===== config.mk =====
export PLATFORM = ihp-sg13g2
export DESIGN_NAME = tnew_scoreboard_flat
export DESIGN_NICKNAME = d
export VERILOG_FILES = /design/src/rtl/tnew_scoreboard_if.sv /design/src/rtl/tnew_scoreboard.sv /design/src/flat_wrapper.sv
export SDC_FILE = /design/constraint.sdc
export NUM_CORES = 1
export LEC_CHECK = 0
export BUFFER_PORTS_ARGS = -buffer_cell sg13g2_buf_2
export CORE_AREA = 18 18 97 100
export DETAILED_ROUTE_END_ITERATION = 8
export DIE_AREA = 0 0 115 118
export MAX_ROUTING_LAYER = Metal4
export PLACE_DENSITY = 0.57
export RECOVER_POWER = 25
export SYNTH_ARGS = -nofsm -noshare
export SYNTH_HDL_FRONTEND = slang
export SYNTH_SLANG_ARGS = --single-unit

===== constraint.sdc =====
create_clock -name clk -period 3.49 [get_ports clk]
set_input_delay 0.5235 -clock clk [delete_from_list [all_inputs] [get_ports clk]]
set_output_delay 0.5235 -clock clk [all_outputs]
set_load 0.1 [all_outputs]

===== src/rtl/tnew_scoreboard_if.sv =====
// Decoder-to-scoreboard bundle: D-stage operand/result info toward the scoreboard,
// stall / forwarding select / md busy back toward the pipeline control.
interface tnew_scoreboard_if #(
    parameter int STAGES = 3,
    parameter int SW     = $clog2(STAGES + 1)
) ();
    logic [1:0]    tuse_rs;
    logic [1:0]    tuse_rt;
    logic [2:0]    res_d;
    logic [4:0]    rs_d;
    logic [4:0]    rt_d;
    logic [4:0]    wa_d;
    logic          md_start_d;
    logic          md_div_d;
    logic          md_use_d;
    logic          flush;
    logic          stall;
    logic [SW-1:0] fwd_rs_sel;
    logic [SW-1:0] fwd_rt_sel;
    logic          md_busy;

    modport master (
        output tuse_rs, tuse_rt, res_d, rs_d, rt_d, wa_d,
        output md_start_d, md_div_d, md_use_d, flush,
        input  stall, fwd_rs_sel, fwd_rt_sel, md_busy
    );

    modport slave (
        input  tuse_rs, tuse_rt, res_d, rs_d, rt_d, wa_d,
        input  md_start_d, md_div_d, md_use_d, flush,
        output stall, fwd_rs_sel, fwd_rt_sel, md_busy
    );
endinterface


===== src/rtl/tnew_scoreboard.sv =====
// Tuse/Tnew hazard scoreboard for the D stage: tracks in-flight producers, raises stall,
// selects forwarding stage. Optional mult/div busy counter under `define MD_UNIT_EN.
module tnew_scoreboard #(
    parameter int STAGES      = 3,
    parameter int MULT_CYCLES = 5,
    parameter int DIV_CYCLES  = 10,
    parameter int SW          = $clog2(STAGES + 1)
) (
    input logic              clk,
    input logic              reset,
    tnew_scoreboard_if.slave bus
);
    localparam logic [2:0] RES_NW    = 3'd0;
    localparam logic [2:0] RES_ALU   = 3'd1;
    localparam logic [2:0] RES_DM    = 3'd2;
    localparam logic [2:0] RES_PC    = 3'd3;
    localparam logic [2:0] RES_OTHER = 3'd4;

    localparam int MD_MAX = (MULT_CYCLES > DIV_CYCLES) ? MULT_CYCLES : DIV_CYCLES;

    logic [STAGES:1] valid_q, valid_d;
    logic [4:0]      addr_q [1:STAGES];
    logic [4:0]      addr_d [1:STAGES];
    logic [1:0]      tnew_q [1:STAGES];
    logic [1:0]      tnew_d [1:STAGES];

    logic          insValid;
    logic [1:0]    insTnew;
    logic          rsHit, rtHit;
    logic [SW-1:0] rsSel, rtSel;
    logic [1:0]    rsTnew, rtTnew;
    logic          rsStall, rtStall;
    logic          mdBusy, mdStall;
    logic          stallAll;

    always_comb begin
        insValid = 1'b0;
        insTnew  = 2'd0;
        case (bus.res_d)
            RES_NW:    insValid = 1'b0;
            RES_ALU:   begin insValid = 1'b1; insTnew = 2'd1; end
            RES_DM:    begin insValid = 1'b1; insTnew = 2'd2; end
            RES_PC:    insValid = 1'b1;
            RES_OTHER: insValid = 1'b1;
            default:   insValid = 1'b0;
        endcase
        if (bus.wa_d == 5'd0) insValid = 1'b0;
    end

    // Scan oldest to youngest so the youngest match is the one left standing.
    always_comb begin
        rsHit  = 1'b0;
        rsSel  = '0;
        rsTnew = 2'd0;
        rtHit  = 1'b0;
        rtSel  = '0;
        rtTnew = 2'd0;
        for (int k = STAGES; k >= 1; k--) begin
            if (valid_q[k] && (addr_q[k] == bus.rs_d) && (bus.rs_d != 5'd0)) begin
                rsHit  = 1'b1;
                rsSel  = SW'(k);
                rsTnew = tnew_q[k];
            end
            if (valid_q[k] && (addr_q[k] == bus.rt_d) && (bus.rt_d != 5'd0)) begin
                rtHit  = 1'b1;
                rtSel  = SW'(k);
                rtTnew = tnew_q[k];
            end
        end
    end

    assign rsStall  = rsHit && (bus.tuse_rs != 2'd3) && (rsTnew > bus.tuse_rs);
    assign rtStall  = rtHit && (bus.tuse_rt != 2'd3) && (rtTnew > bus.tuse_rt);
    assign stallAll = rsStall || rtStall || mdStall;

    always_comb begin
        for (int k = 1; k <= STAGES; k++) begin
            valid_d[k] = 1'b0;
            addr_d[k]  = 5'd0;
            tnew_d[k]  = 2'd0;
        end
        for (int k = STAGES; k >= 2; k--) begin
            valid_d[k] = valid_q[k-1] && !bus.flush;
            addr_d[k]  = addr_q[k-1];
            tnew_d[k]  = (tnew_q[k-1] == 2'd0) ? 2'd0 : tnew_q[k-1] - 2'd1;
        end
        valid_d[1] = insValid && !stallAll && !bus.flush;
        addr_d[1]  = bus.wa_d;
        tnew_d[1]  = insTnew;
    end

    always_ff @(posedge clk or posedge reset) begin
        if (reset) begin
            valid_q <= '0;
            for (int k = 1; k <= STAGES; k++) begin
                addr_q[k] <= 5'd0;
                tnew_q[k] <= 2'd0;
            end
        end else begin
            valid_q <= valid_d;
            for (int k = 1; k <= STAGES; k++) begin
                addr_q[k] <= addr_d[k];
                tnew_q[k] <= tnew_d[k];
            end
        end
    end

`ifdef MD_UNIT_EN
    localparam int CW = $clog2(MD_MAX + 1);

    logic [CW-1:0] md_cnt_q, md_cnt_d;

    assign mdBusy  = (md_cnt_q != '0);
    assign mdStall = (bus.md_start_d || bus.md_use_d) && mdBusy;

    // Counter keeps running through stalls and flushes; only a start that really enters E reloads it.
    always_comb begin
        md_cnt_d = md_cnt_q;
        if (bus.md_start_d && !stallAll && !bus.flush)
            md_cnt_d = bus.md_div_d ? CW'(DIV_CYCLES) : CW'(MULT_CYCLES);
        else if (md_cnt_q != '0)
            md_cnt_d = md_cnt_q - 1'b1;
    end

    always_ff @(posedge clk or posedge reset) begin
        if (reset) md_cnt_q <= '0;
        else       md_cnt_q <= md_cnt_d;
    end
`else
    logic unused_md;
    assign unused_md = ^{bus.md_start_d, bus.md_div_d, bus.md_use_d, 1'(MD_MAX)};
    assign mdBusy    = 1'b0;
    assign mdStall   = 1'b0;
`endif

    assign bus.stall      = stallAll;
    assign bus.fwd_rs_sel = rsSel;
    assign bus.fwd_rt_sel = rtSel;
    assign bus.md_busy    = mdBusy;
endmodule

===== src/flat_wrapper.sv =====
// flat-port wrapper written by rule: the top's interface ports become plain ports
module tnew_scoreboard_flat 
#(
    parameter int STAGES      = 3,
    parameter int MULT_CYCLES = 5,
    parameter int DIV_CYCLES  = 10,
    parameter int SW          = $clog2(STAGES + 1)
)
  (clk, reset, bus_tuse_rs, bus_tuse_rt, bus_res_d, bus_rs_d, bus_rt_d, bus_wa_d, bus_md_start_d, bus_md_div_d, bus_md_use_d, bus_flush, bus_stall, bus_fwd_rs_sel, bus_fwd_rt_sel, bus_md_busy);
  tnew_scoreboard_if #(.STAGES(STAGES), .SW(SW)) bus_i ();
  input logic clk;
  input logic reset;
  input wire logic [$bits(bus_i.tuse_rs)-1:0] bus_tuse_rs;
  input wire logic [$bits(bus_i.tuse_rt)-1:0] bus_tuse_rt;
  input wire logic [$bits(bus_i.res_d)-1:0] bus_res_d;
  input wire logic [$bits(bus_i.rs_d)-1:0] bus_rs_d;
  input wire logic [$bits(bus_i.rt_d)-1:0] bus_rt_d;
  input wire logic [$bits(bus_i.wa_d)-1:0] bus_wa_d;
  input wire logic [$bits(bus_i.md_start_d)-1:0] bus_md_start_d;
  input wire logic [$bits(bus_i.md_div_d)-1:0] bus_md_div_d;
  input wire logic [$bits(bus_i.md_use_d)-1:0] bus_md_use_d;
  input wire logic [$bits(bus_i.flush)-1:0] bus_flush;
  output wire logic [$bits(bus_i.stall)-1:0] bus_stall;
  output wire logic [$bits(bus_i.fwd_rs_sel)-1:0] bus_fwd_rs_sel;
  output wire logic [$bits(bus_i.fwd_rt_sel)-1:0] bus_fwd_rt_sel;
  output wire logic [$bits(bus_i.md_busy)-1:0] bus_md_busy;
  assign bus_i.tuse_rs = bus_tuse_rs;
  assign bus_i.tuse_rt = bus_tuse_rt;
  assign bus_i.res_d = bus_res_d;
  assign bus_i.rs_d = bus_rs_d;
  assign bus_i.rt_d = bus_rt_d;
  assign bus_i.wa_d = bus_wa_d;
  assign bus_i.md_start_d = bus_md_start_d;
  assign bus_i.md_div_d = bus_md_div_d;
  assign bus_i.md_use_d = bus_md_use_d;
  assign bus_i.flush = bus_flush;
  assign bus_stall = bus_i.stall;
  assign bus_fwd_rs_sel = bus_i.fwd_rs_sel;
  assign bus_fwd_rt_sel = bus_i.fwd_rt_sel;
  assign bus_md_busy = bus_i.md_busy;
  tnew_scoreboard #(.STAGES(STAGES), .MULT_CYCLES(MULT_CYCLES), .DIV_CYCLES(DIV_CYCLES), .SW(SW)) u_core (.clk(clk), .reset(reset), .bus(bus_i));
endmodule

# == Word-level counts from Yosys, hierarchy flattened ==
# Index checks and enable logic that the tools add are counted.
# classes
addsub,2
n_lt_le_gt_ge,2
eq_ne,12
mux,23
reduce_logical,29
# op_table
operator,n
== test 5 bit,6
two-way mux 2 bit,14
logical AND 1 bit,20
nonzero test 5 bit,2
two-way mux 1 bit,8
"== test 3 x 2 -> 1 bit, second input constant",2
logical NOT 5 bit,1
greater-than comparator 2 bit,2
logical NOT 2 bit,2
"!= test 2 bit, second input constant",2
case mux 2 bit (2 select lines),1
OR reduction 4 bit,1
"subtractor 2 x 1 -> 2 bit, second input constant",2
"== test 3 x 1 -> 1 bit, second input constant",1
"== test 3 bit, second input constant",1
logical NOT 1 bit,2
logical OR 1 bit,1
# word_totals
reg_bits,24
inputBits,28
out_inout_bits,6
word_cells,75

# == Longest topological paths before layout ==
# Gate-level depths: netlist of run 1.
# logic_depth
ltp_word,12
depth_mapped,8
ltp_nobuf,7

# == Least setup slack after synthesis of run 1 ==
# Ideal clock, no wire load.
# synth_path
path_kind,in2out
startpoint,in bus_rt_d[1]
endpoint,out bus_stall
t_arrival_ps,2035
t_required_ps,2967
path_slack_ps,932
stages,7
n_path_buf,0
path_cell_list,xor2_1 nor4_2 nand4_1 mux2_1 a21oi_1 o21ai_1 nand3_1
# synth_via
elab_chain_cells,9
elab_cells_between_ends,20
cone_classes,order compare (1); eq/ne (3); mux (6); reduce/logical (10)
# synth_lines
item,line_no,rtl
from (decl),flat_wrapper.sv:17,input wire logic [$bits(bus_i.rt_d)-1:0] bus_rt_d;
== test 5 bit,tnew_scoreboard.sv:64,if (valid_q[k] && (addr_q[k] == bus.rt_d) && (bus.rt_d != 5'd0)) begin
logical AND 1 bit (2 in a row),tnew_scoreboard.sv:64,
two-way mux 2 bit / two-way mux 1 bit (equally long branches) (3 in a row),tnew_scoreboard.sv:64,
greater-than comparator 2 bit / logical AND 1 bit (equally long branches),tnew_scoreboard.sv:73,assign rtStall = rtHit && (bus.tuse_rt != 2'd3) && (rtTnew > bus.tuse_rt);
logical AND 1 bit *,tnew_scoreboard.sv:73,
logical OR 1 bit *,tnew_scoreboard.sv:74,assign stallAll = rsStall || rtStall || mdStall;
to (decl),flat_wrapper.sv:23,output wire logic [$bits(bus_i.stall)-1:0] bus_stall;
# Every way passes the cells marked *; elsewhere a longest branch is shown, timed or not.

# == Final worst setup path of run 1 ==
# layout_path
startpoint,in bus_rt_d[3]
endpoint,out bus_stall
# The elaborated chain is that of the path after synthesis.

==> summary.md, run 1 <==
| Metric | Value |
|---|---|
| Status | complete, no violations |
| Wire per inst | 24.69 um |
| Clk slew on worst S/H paths | 40 ps |
| Placer Congestion | 0.6012 |
| Syn. warnings | 1 |
| CP Max Fanout | 4 |
| Total iterations of the first detailed-routing run | 4 |
| Register area | 0.001176 mm2 |
| Max-fanout violation count | 0 |
| Slew @ Worst Pin | 324.7 ps |
| Total gr overflow | 0 |
| Top post-synthesis cells by area | dfrbpq_1, xor2_1, xnor2_1 |
| Clock network latency to the later pin of the worst-skew pair | 190 ps |
| Core ar. | 0.006249 mm2 |
| Metal3 usage | 6.872% |
| CTS buffer count | 5 |
| CP Data Required Time | 2970 ps |
| Drt first-iter violations | 49 |
| Metal2 Use GR | 11.91% |
| CTS resizes | 0 |
| Final worst setup slack | 1034 ps |
| Final Hold Fails | 0 |
| Post-route ant nets | 0 |
| Largest net degree at the start of global routing | 9 |
| Mapped cell area | 0.002341 mm2 |
| Chip Height | 118 um |
| Die area | 0.01357 mm2 |
| Synth unique cells | 24 |
| Share of cells above drive strength 1 | 21.69% |
| WS Path Type | in -> out |
| Max-slew violation count | 0 |
| RSZ-0062 raised after global routing | no |
| Fillers | 383 |
| Synth Register Bits | 24 |
| Initial antenna violation count | 0 |
| Synth Area per Inst | 17.87 um2 |
| Final number of setup-violating endpoints | 0 |
| Routed WL | 4099 um |
| Sequential-to-total area share from yosys stat | 50.23% |
| Pwr/cell area | 201.5 mW/mm2 |
| Well Taps | 0 |
| Synth area leader | dfrbpq_1 |
| Multi-input logic area | 0.001072 mm2 |
| Number of I/O pins | 34 |
| Final Cycle Share | 70.37% |
| Row count | 21 |
| Dpl ws | 1019 ps |
| Leak pwr | 234.9 nW |
| Syn Nets | 159 |
| Via-per-instance ratio | 5.813 |
| Grt peak-use layer | Metal2 |
| Fin nets | 196 |
| Vias in the first global route | 1039 |
| Max IR drop VDD | 1063 uV |
| Hold Path Class | reg -> reg |
| Setup repair bufs after CTS | 0 |
| Longest Clk Path Bufs | 2 |
| Chip Width | 115 um |
| Top-area cell type share of the netlist area | 50.23% |
| P&R area growth vs syn | 14.65% |
| Clock Skew | 3.007 ps |
| Final min period | 2456 ps |
| Clock sinks | 24 |
| GR Util All Layers | 6.306% |
| Crit path capture type | output port |
| PortBufs | 29 |
| TritonCTS clock tree | built |
| Syn Inst Count | 131 |
| Initial core utilization | 37.46% |
| Vias | 965 |
| Antenna fix cells | 0 |
| Final HPWL DP | 3448 um |
| DRC | 0 |
| Max_slew headroom | 87.05% |
| First-pass GRT wire length | 6566 um |
| Root buf cell | buf_4 |
| Worst Setup Start Kind | primary input |
| Depth of the CTS H-tree | 2 |
| Cts hold-fix bufs | 0 |
| Fmax | 407.2 MHz |
| CP arrival | 1930 ps |
| Max-cap violations | 0 |
| Metal4 Use GR | 0% |
| Final TNS setup | 0 ps |
-- path summary, 6_finish.rpt --
path	from	end	slack [ps]	cells after the start
setup / recovery	bus_rt_d[3]	bus_stall	1030	9
hold / removal	u_core.addr_d[0]	u_core.addr_q[0]	240	0
setup reg to reg	u_core.addr_d[1]	u_core.valid_q[1]	1980	7
hold reg to reg	u_core.addr_d[0]	u_core.addr_q[0]	240	0
max in group asynchronous	reset	u_core.valid_q[3]	2420	4
min in group asynchronous	reset	u_core.addr_d[9]	650	2
-- stage by stage --
stage / hold slack [ps] / utilization, % / area (um2) / instances / power (mW)
floorplan: 219.3 / - / 2341 / 131 / 0.4177
global placement: 226.0 / 41.78 / 2611 / 161 / 0.4380
detailed placement: 230.6 / 41.78 / 2611 / 161 / 0.4400
CTS: 240.7 / 42.94 / 2684 / 166 / 0.5454
global route: 248.6 / 42.94 / 2684 / 166 / 0.5617
finish: 240.9 / 42.94 / 2684 / 166 / 0.5407
-- cell usage in the layout, fill, tap and decap left out --
master,Yosys,final
nor2b_1,3,3
xor2_1,20,20
inv_1,13,13
mux2_1,4,4
or2_1,2,2
nor3_1,5,5
buf_2,0,29
dfrbpq_1,24,24
buf_1,2,3
nor2_1,6,6
nand2_1,6,6
or4_1,2,2
xnor2_1,9,9
nand2b_1,1,1
tielo,1,1
and2_1,4,4
o21ai_1,5,5
nand3_1,3,3
a221oi_1,2,2
a22oi_1,1,1
a21oi_1,4,4
buf_4,0,5
nor4_2,2,2
and4_1,1,1
nor4_1,3,3
nand4_1,8,8
-- where the power goes --
group | switching (mW) | internal, mW
combinational | 0.0284 | 0.0233
clock | 0.0517 | 0.0527
sequential | 0.00662 | 0.378
-- per-layer routing --
| metal | vias to the layer above | wire length [um] |
|---|---|---|
| Metal5 | - | 0 |
| Metal1 | 534 | - |
| Metal3 | 10 | 1677 |
| Metal4 | 0 | 18 |
| Metal2 | 421 | 2403 |
-- sequential cells by signal (all words and copies together) (netlist names) --
register and count:
u_core.addr_d 10, u_core.addr_q 5, u_core.valid_q 3, u_core.tnew_q 6
-- critical path, cell delays in order --
cell,delay [ps]
buf_2,90
xor2_1,120
nor4_2,160
nand4_1,300
mux2_1,210
a21oi_1,90
o21ai_1,140
nand3_1,100
buf_2,210
-- final cells by class --
| cell class | count | area share [%] |
|---|---|---|
| Clock buffer | 5 | 2.705 |
| Inverter | 13 | 2.637 |
| Multi-Input combinational cell | 91 | 39.96 |
| Sequential cell | 24 | 43.81 |
| Tie cell | 1 | 0.2705 |
| Timing Repair Buffer | 32 | 10.62 |
-- synthesized netlist by cell type, drive strengths merged --
cell type	number
xor2	20
dfrbpq	24
a22oi	1
nor2b	3
a221oi	2
mux2	4
tielo	1
or4	2
o21ai	5
nor3	5
nand2	6
nor4	5
nand4	8
nand2b	1
and2	4
or2	2
buf	2
and4	1
xnor2	9
a21oi	4
nor2	6
nand3	3
inv	13
-- logic make-up after synthesis --
family | share of synthesized area (%)
and+or+nand+nor | 19.54
xor gates and xnor gates | 17.98
DFF | 50.23
buffers and inverters | 3.643
AOI/OAI and AO/OA | 5.192
muxes | 3.101
other | 0.3101
No activity file was read; power rests on OpenSTA's default activity.
==> run 2, diff against run 1 <==
==> constraint.sdc (replaced) <==
create_clock -name clk -period 2.3 [get_ports clk]
set_input_delay 0.345 -clock clk [delete_from_list [all_inputs] [get_ports clk]]
set_output_delay 0.345 -clock clk [all_outputs]
set_load 0.1 [all_outputs]
==> summary.md, run 2 (synthesized netlist as in run 1, its figures left out) <==
| Metric | Value |
|---|---|
| Status | complete, no violations (unchanged) |
| DRC | 0 (unchanged) |
| Dpl ws | 213.8 ps (was 1019 ps) |
| Via-per-instance ratio | 5.530 (was 5.813) |
| Final Cycle Share | 90.33% |
| Die area | 0.01357 mm2 (unchanged) |
| Vias in the first global route | 1000 (was 1039) |
| TritonCTS clock tree | built (unchanged) |
| WS Path Type | in -> out (unchanged) |
| Chip Height | 118 um (unchanged) |
| Crit path capture type | output port (unchanged) |
| Depth of the CTS H-tree | 2 (unchanged) |
| Initial core utilization | 37.46% (unchanged) |
| Clk slew on worst S/H paths | 40 ps (about the same) |
| Max_slew headroom | 87.53% (was 87.05%) |
| Share of cells above drive strength 1 | 18.67% (was 21.69%) |
| CP startpoint | bus_rt_d[1] (was bus_rt_d[3]) |
| Vias | 918 (was 965) |
| WL Metal2 | 2407 um (was 2403 um) |
| Max-slew violation count | 0 (unchanged) |
| Final HPWL DP | 3439 um (was 3448 um) |
| Final TNS setup | 0 ps (unchanged) |
| Final Hold Fails | 0 (unchanged) |
| Max-cap violations | 0 (unchanged) |
| Root buf cell | buf_4 (unchanged) |
| Final Core Density | 42.80% (was 42.94%) |
| Total gr overflow | 0 (unchanged) |
| RSZ-0062 raised after global routing | no (unchanged) |
| Max reg flops | 10 (unchanged) |
| Most frequent cells in the layout | buf_2, dfrbpq_1, xor2_1 (unchanged) |
| CP Data Required Time | 1960 ps (was 2970 ps) |
| Initial antenna violation count | 0 (unchanged) |
| Setup repair bufs after CTS | 0 (unchanged) |
| Slowest stage cell, crit path | nand4_1 (unchanged) |
| R2r startpoint | u_core.addr_d[1] (unchanged) |
| Total iterations of the first detailed-routing run | 4 (unchanged) |
| Row count | 21 (unchanged) |
| Flop2flop setup slack | 820 ps (was 1980 ps) |
| CP arrival | 1730 ps (was 1930 ps) |
| CTS resizes | 0 (unchanged) |
| Final worst setup slack | 222.3 ps (was 1034 ps) |
| First-pass GRT wire length | 6501 um (was 6566 um) |
| Placer Congestion | 0.6025 (was 0.6012) |
| Clock Skew | 5.148 ps (was 3.007 ps) |
| Worst Setup Start Kind | primary input (unchanged) |
| Largest net degree at the start of global routing | 9 (unchanged) |
| Final number of setup-violating endpoints | 0 (unchanged) |
| Finished Cell Area | 0.002674 mm2 (was 0.002684 mm2) |
| Number of I/O pins | 34 (unchanged) |
| Well Taps | 0 (unchanged) |
| P&R area growth vs syn | 14.26% (was 14.65%) |
| Max IR drop VDD | 2078 uV (was 1063 uV) |
| Largest stage delay, worst path | 280 ps (was 300 ps) |
| Post-route insts no fill | 166 (unchanged) |
| Fmax | 481.3 MHz |
| Hold Path Class | reg -> reg (unchanged) |
| Pwr/cell area | 307.3 mW/mm2 (was 201.5 mW/mm2) |
| PortBufs | 29 (unchanged) |
| Cell mode on critical path | buf_2 (unchanged) |
| Leak pwr | 232.6 nW (was 234.9 nW) |
| GR Util All Layers | 6.159% (was 6.306%) |
| Fin nets | 196 (unchanged) |
| Area post-placement | 0.002611 mm2 (unchanged) |
| Placed instance count | 161 (unchanged) |
| CTS buffer count | 5 (unchanged) |
| Core ar. | 0.006249 mm2 (unchanged) |
| Max-fanout violation count | 0 (unchanged) |
| Post-route ant nets | 0 (unchanged) |
| Slew @ Worst Pin | 312.7 ps (was 324.7 ps) |
| Critical path, cell by cell | buf_2 -> xor2_1 -> nor4_2 -> nand4_1 -> mux2_1 -> a21oi_1 -> o21ai_1 -> nand3_1 -> buf_2 (unchanged) |
| Routed WL | 4086 um (was 4099 um) |
| Drt first-iter violations | 75 (was 49) |
| Chip Width | 115 um (unchanged) |
| Critical hold path startpoint | u_core.addr_d[2] (was u_core.addr_d[0]) |
| Final min period | 2078 ps |
| Wire per inst | 24.61 um (was 24.69 um) |
| DR WL Metal4 | 52 um (was 18 um) |
| Cts hold-fix bufs | 0 (unchanged) |
| CP Max Fanout | 4 (unchanged) |
| WL Metal3 | 1626 um (was 1677 um) |
| Clock sinks | 24 (unchanged) |
| Antenna fix cells | 0 (unchanged) |
| Longest Clk Path Bufs | 2 (unchanged) |
| Clock network latency to the later pin of the worst-skew pair | 190 ps (about the same) |
[run 2: changes by cell type in the layout (fill, tap and decap cells not counted)]
cell,before,now
buf_2,29,24
buf_1,3,8
[run 2: power by group]
part	total, mW	switching [mW]	internal (mW)
clock network	0.162	0.0821	0.0801
registers	0.583	0.00951	0.573
logic	0.0769	0.0424	0.0345
[run 2: path summary, 6_finish.rpt]
| path | to | cells past startpoint |
|---|---|---|
| min reg2reg | u_core.addr_q[2] | 0 |
| max | bus_stall | 9 |
| max reg2reg | u_core.valid_q[1] | 7 |
| min in group asynchronous | u_core.tnew_q[5] | 2 |
| min | u_core.addr_q[2] | 0 |
| max in group asynchronous | u_core.addr_q[4] | 4 |
[run 2: per-layer routing]
layer,global-route usage (%),vias up,share of wire (%)
Metal5,-,-,0
Metal4,0,0,1.3
Metal3,6.487,7,40
Metal2,11.91,378,59
Metal1,-,533,-
[run 2: worst max-delay path: cells and delay by family]
| kind | cells | cell delay [ps] |
|---|---|---|
| xor+xnor | 1 | 120 |
| mux | 1 | 200 |
| compound gates | 2 | 220 |
| buf+inv | 2 | 300 |
| simple gates | 3 | 550 |
[run 2: per-stage QoR]
| stage | total power, mW | hold slack, ps |
|---|---|---|
| 6_report | 0.8219 | 239.0 |
| 5_1_grt | 0.8493 | 236.6 |
| 4_1_cts | 0.8268 | 237.2 |
| 3_5_place_dp | 0.6671 | 225.4 |
| 3_3_place_gp | 0.6646 | 225.9 |
| 2_1_floorplan | 0.6338 | 219.3 |
[run 2: cell type report]
| cell class | count | area, um2 |
|---|---|---|
| clock buffer | 5 | 72.58 |
| fill | 399 | 3574 |
| inverter | 13 | 70.76 |
| multi-input combinational | 91 | 1072 |
| sequential | 24 | 1176 |
| tie | 1 | 7.258 |
| timing repair buffer | 32 | 275.8 |
==> run 3, diff against run 2 <==
--- a/config.mk
+++ b/config.mk
@@ -6,11 +6,13 @@
 export NUM_CORES = 1
 export LEC_CHECK = 0
 export BUFFER_PORTS_ARGS = -buffer_cell sg13g2_buf_2
-export CORE_AREA = 18 18 97 100
+export CELL_PAD_IN_SITES_DETAIL_PLACEMENT = 1
+export CELL_PAD_IN_SITES_GLOBAL_PLACEMENT = 2
+export CORE_AREA = 18 18 101 104
 export DETAILED_ROUTE_END_ITERATION = 8
-export DIE_AREA = 0 0 115 118
+export DIE_AREA = 0 0 119 122
 export MAX_ROUTING_LAYER = Metal4
-export PLACE_DENSITY = 0.57
+export PLACE_DENSITY = 0.75
 export RECOVER_POWER = 25
 export SYNTH_ARGS = -nofsm -noshare
 export SYNTH_HDL_FRONTEND = slang
==> summary.md, run 3 (synthesized netlist as in run 1, its figures left out) <==
| Metric | Value |
|---|---|
| Fillers | 488 (was 399) |
| Hold Path Class | reg -> reg (unchanged) |
| Initial core utilization | 34.09% (was 37.46%) |
| CTS resizes | 0 (unchanged) |
| TritonCTS clock tree | built (unchanged) |
| CP startpoint | bus_rt_d[3] (was bus_rt_d[1]) |
| Finished Cell Area | 0.002682 mm2 (was 0.002674 mm2) |
| Vias in the first global route | 1088 (was 1000) |
| Number of I/O pins | 34 (unchanged) |
| Final Cycle Share | 92.44% (was 90.33%) |
| Post-route insts no fill | 167 (was 166) |
| CP top delay family | simple AND/OR/NAND/NOR gates (unchanged) |
| Clock Skew | 2.732 ps (was 5.148 ps) |
| Largest net degree at the start of global routing | 9 (unchanged) |
| Placed instance count | 162 (was 161) |
| Max reg flops | 10 (unchanged) |
| Sw Share | 16.76% (was 16.31%) |
| Chip Width | 119 um (was 115 um) |
| Max-cap violations | 0 (unchanged) |
| CP arrival | 1780 ps (was 1730 ps) |
| Final Hold Fails | 0 (unchanged) |
| Via-per-instance ratio | 5.874 (was 5.530) |
| Status | complete, no violations (unchanged) |
| CP Max Fanout | 4 (unchanged) |
| Clk slew on worst S/H paths | 40 ps (about the same) |
| Max-slew violation count | 0 (unchanged) |
| Max_slew headroom | 88.74% (was 87.53%) |
| Pwr/cell area | 308.2 mW/mm2 (was 307.3 mW/mm2) |
| DRC | 0 (unchanged) |
| Fmax | 470.3 MHz (was 481.3 MHz) |
| Antenna fix cells | 0 (unchanged) |
| Fin nets | 197 (was 196) |
| WS Path Type | in -> out (unchanged) |
| Slowest stage cell, crit path | nand4_1 (unchanged) |
| Worst Setup Start Kind | primary input (unchanged) |
| Total iterations of the first detailed-routing run | 4 (unchanged) |
| Area post-placement | 0.002618 mm2 (was 0.002611 mm2) |
| Clock network latency to the later pin of the worst-skew pair | 190 ps (about the same) |
| Final number of setup-violating endpoints | 0 (unchanged) |
| Depth of the CTS H-tree | 2 (unchanged) |
| PortBufs | 29 (unchanged) |
| Final HPWL DP | 3809 um (was 3439 um) |
| Post-route ant nets | 0 (unchanged) |
| Die area | 0.01452 mm2 (was 0.01357 mm2) |
| Clock sinks | 24 (unchanged) |
| Sw Pwr | 0.1385 mW (was 0.1341 mW) |
| Row count | 22 (was 21) |
| Initial antenna violation count | 0 (unchanged) |
| Core ar. | 0.006866 mm2 (was 0.006249 mm2) |
| Leak pwr | 257.2 nW (was 232.6 nW) |
| Most frequent cells in the layout | buf_2, dfrbpq_1, xor2_1 (unchanged) |
| Final TNS setup | 0 ps (unchanged) |
| CTS buffer count | 5 (unchanged) |
| Well Taps | 0 (unchanged) |
| CP Data Required Time | 1960 ps (about the same) |
| WP buf/inv | 2 (unchanged) |
| Share of cells above drive strength 1 | 18.56% (was 18.67%) |
| Placer Congestion | 0.6125 (was 0.6025) |
| GR Util All Layers | 6.550% (was 6.159%) |
| Final min period | 2126 ps (was 2078 ps) |
| Cell mode on critical path | buf_2 (unchanged) |
| Cts hold-fix bufs | 0 (unchanged) |
| Crit path capture type | output port (unchanged) |
| Flop2flop setup slack | 790 ps (was 820 ps) |
| R2R depth | 7 (unchanged) |
| Longest Clk Path Bufs | 2 (unchanged) |
| Vias | 981 (was 918) |
| First-pass GRT wire length | 7164 um (was 6501 um) |
| Combinational power share | 9.5% (was 9.4%) |
| Chip Height | 122 um (was 118 um) |
| Wire per inst | 26.97 um (was 24.61 um) |
| Max-fanout violation count | 0 (unchanged) |
| Pint | 0.6876 mW (about the same) |
| Largest stage delay, worst path | 300 ps (was 280 ps) |
| Max IR drop VDD | 2051 uV (was 2078 uV) |
| Critical path, cell by cell | buf_2 -> xor2_1 -> nor4_2 -> nand4_1 -> mux2_1 -> a21oi_1 -> o21ai_1 -> nand3_1 -> buf_2 (unchanged) |
| Slew @ Worst Pin | 282.3 ps (was 312.7 ps) |
| P&R area growth vs syn | 14.57% (was 14.26%) |
| Routed WL | 4504 um (was 4086 um) |
| Final Core Density | 39.06% (was 42.80%) |
| R2r startpoint | u_core.addr_d[3] (was u_core.addr_d[1]) |
| RSZ-0062 raised after global routing | no (unchanged) |
| Clock network power share | 19.9% (was 19.8%) |
| Total gr overflow | 0 (unchanged) |
| Drt first-iter violations | 60 (was 75) |
| Sequential share of power | 70.5% (was 70.9%) |
| Crit path capture | bus_stall (unchanged) |
| WP depth | 9 (unchanged) |
| Worst r2r dst | u_core.valid_q[1] (unchanged) |
| Root buf cell | buf_4 (unchanged) |
| Setup repair bufs after CTS | 0 (unchanged) |
## run 3: cell count changes in the layout (fill, tap and decap cells not counted), sizes merged
cell	before	now
buf	37	38
## run 3: area by class of cell
class / instances / area [um2] / area share (%)
flip-flops and latches: 24 / 1176 / 43.84
multi-input cells: 91 / 1072 / 39.99
repair buffers: 33 / 283.0 / 10.55
clock buffers: 5 / 72.58 / 2.706
inverters: 13 / 70.76 / 2.639
tie cells: 1 / 7.258 / 0.2706
## run 3: metal layers
metal   wire, um  global-route usage (%)
Metal2      2498                   12.95
Metal4        46                       0
Metal5         0                       -
Metal3      1959                   6.663
## run 3: power by group through the flow
stage | Combinational (mW) | Clock, mW | Sequential [mW]
final | 0.0787 | 0.165 | 0.583
after global routing | 0.0865 | 0.187 | 0.584
after CTS | 0.0802 | 0.170 | 0.583
after detailed placement | 0.0799 | 0 | 0.589
after global placement | 0.0766 | 0 | 0.588
after floorplan | 0.0474 | 0 | 0.586
## run 3: how the worst min path moves through the flow
stage,start,to,slack [ps],cells after the start
floorplan,u_core.addr_d[5],u_core.addr_d[0],220,0
detailed placement,u_core.addr_d[5],u_core.addr_d[0],230,0
global placement,u_core.addr_d[3],u_core.addr_q[3],230,0
finish,u_core.addr_d[5],u_core.addr_d[0],240,0
global route,bus_wa_d[1],u_core.addr_d[6],230,1
CTS,bus_wa_d[3],u_core.addr_d[8],240,1
## run 3: per-stage QoR
step           total power, mW  hold slack, ps  setup slack [ps]
5_1_grt                 0.8574           234.4             48.36
3_5_place_dp            0.6690           230.0             165.0
4_1_cts                 0.8329           239.9             153.0
3_3_place_gp            0.6647           225.7             215.7
6_report                0.8264           239.7             173.8
2_1_floorplan           0.6338           219.3             98.78
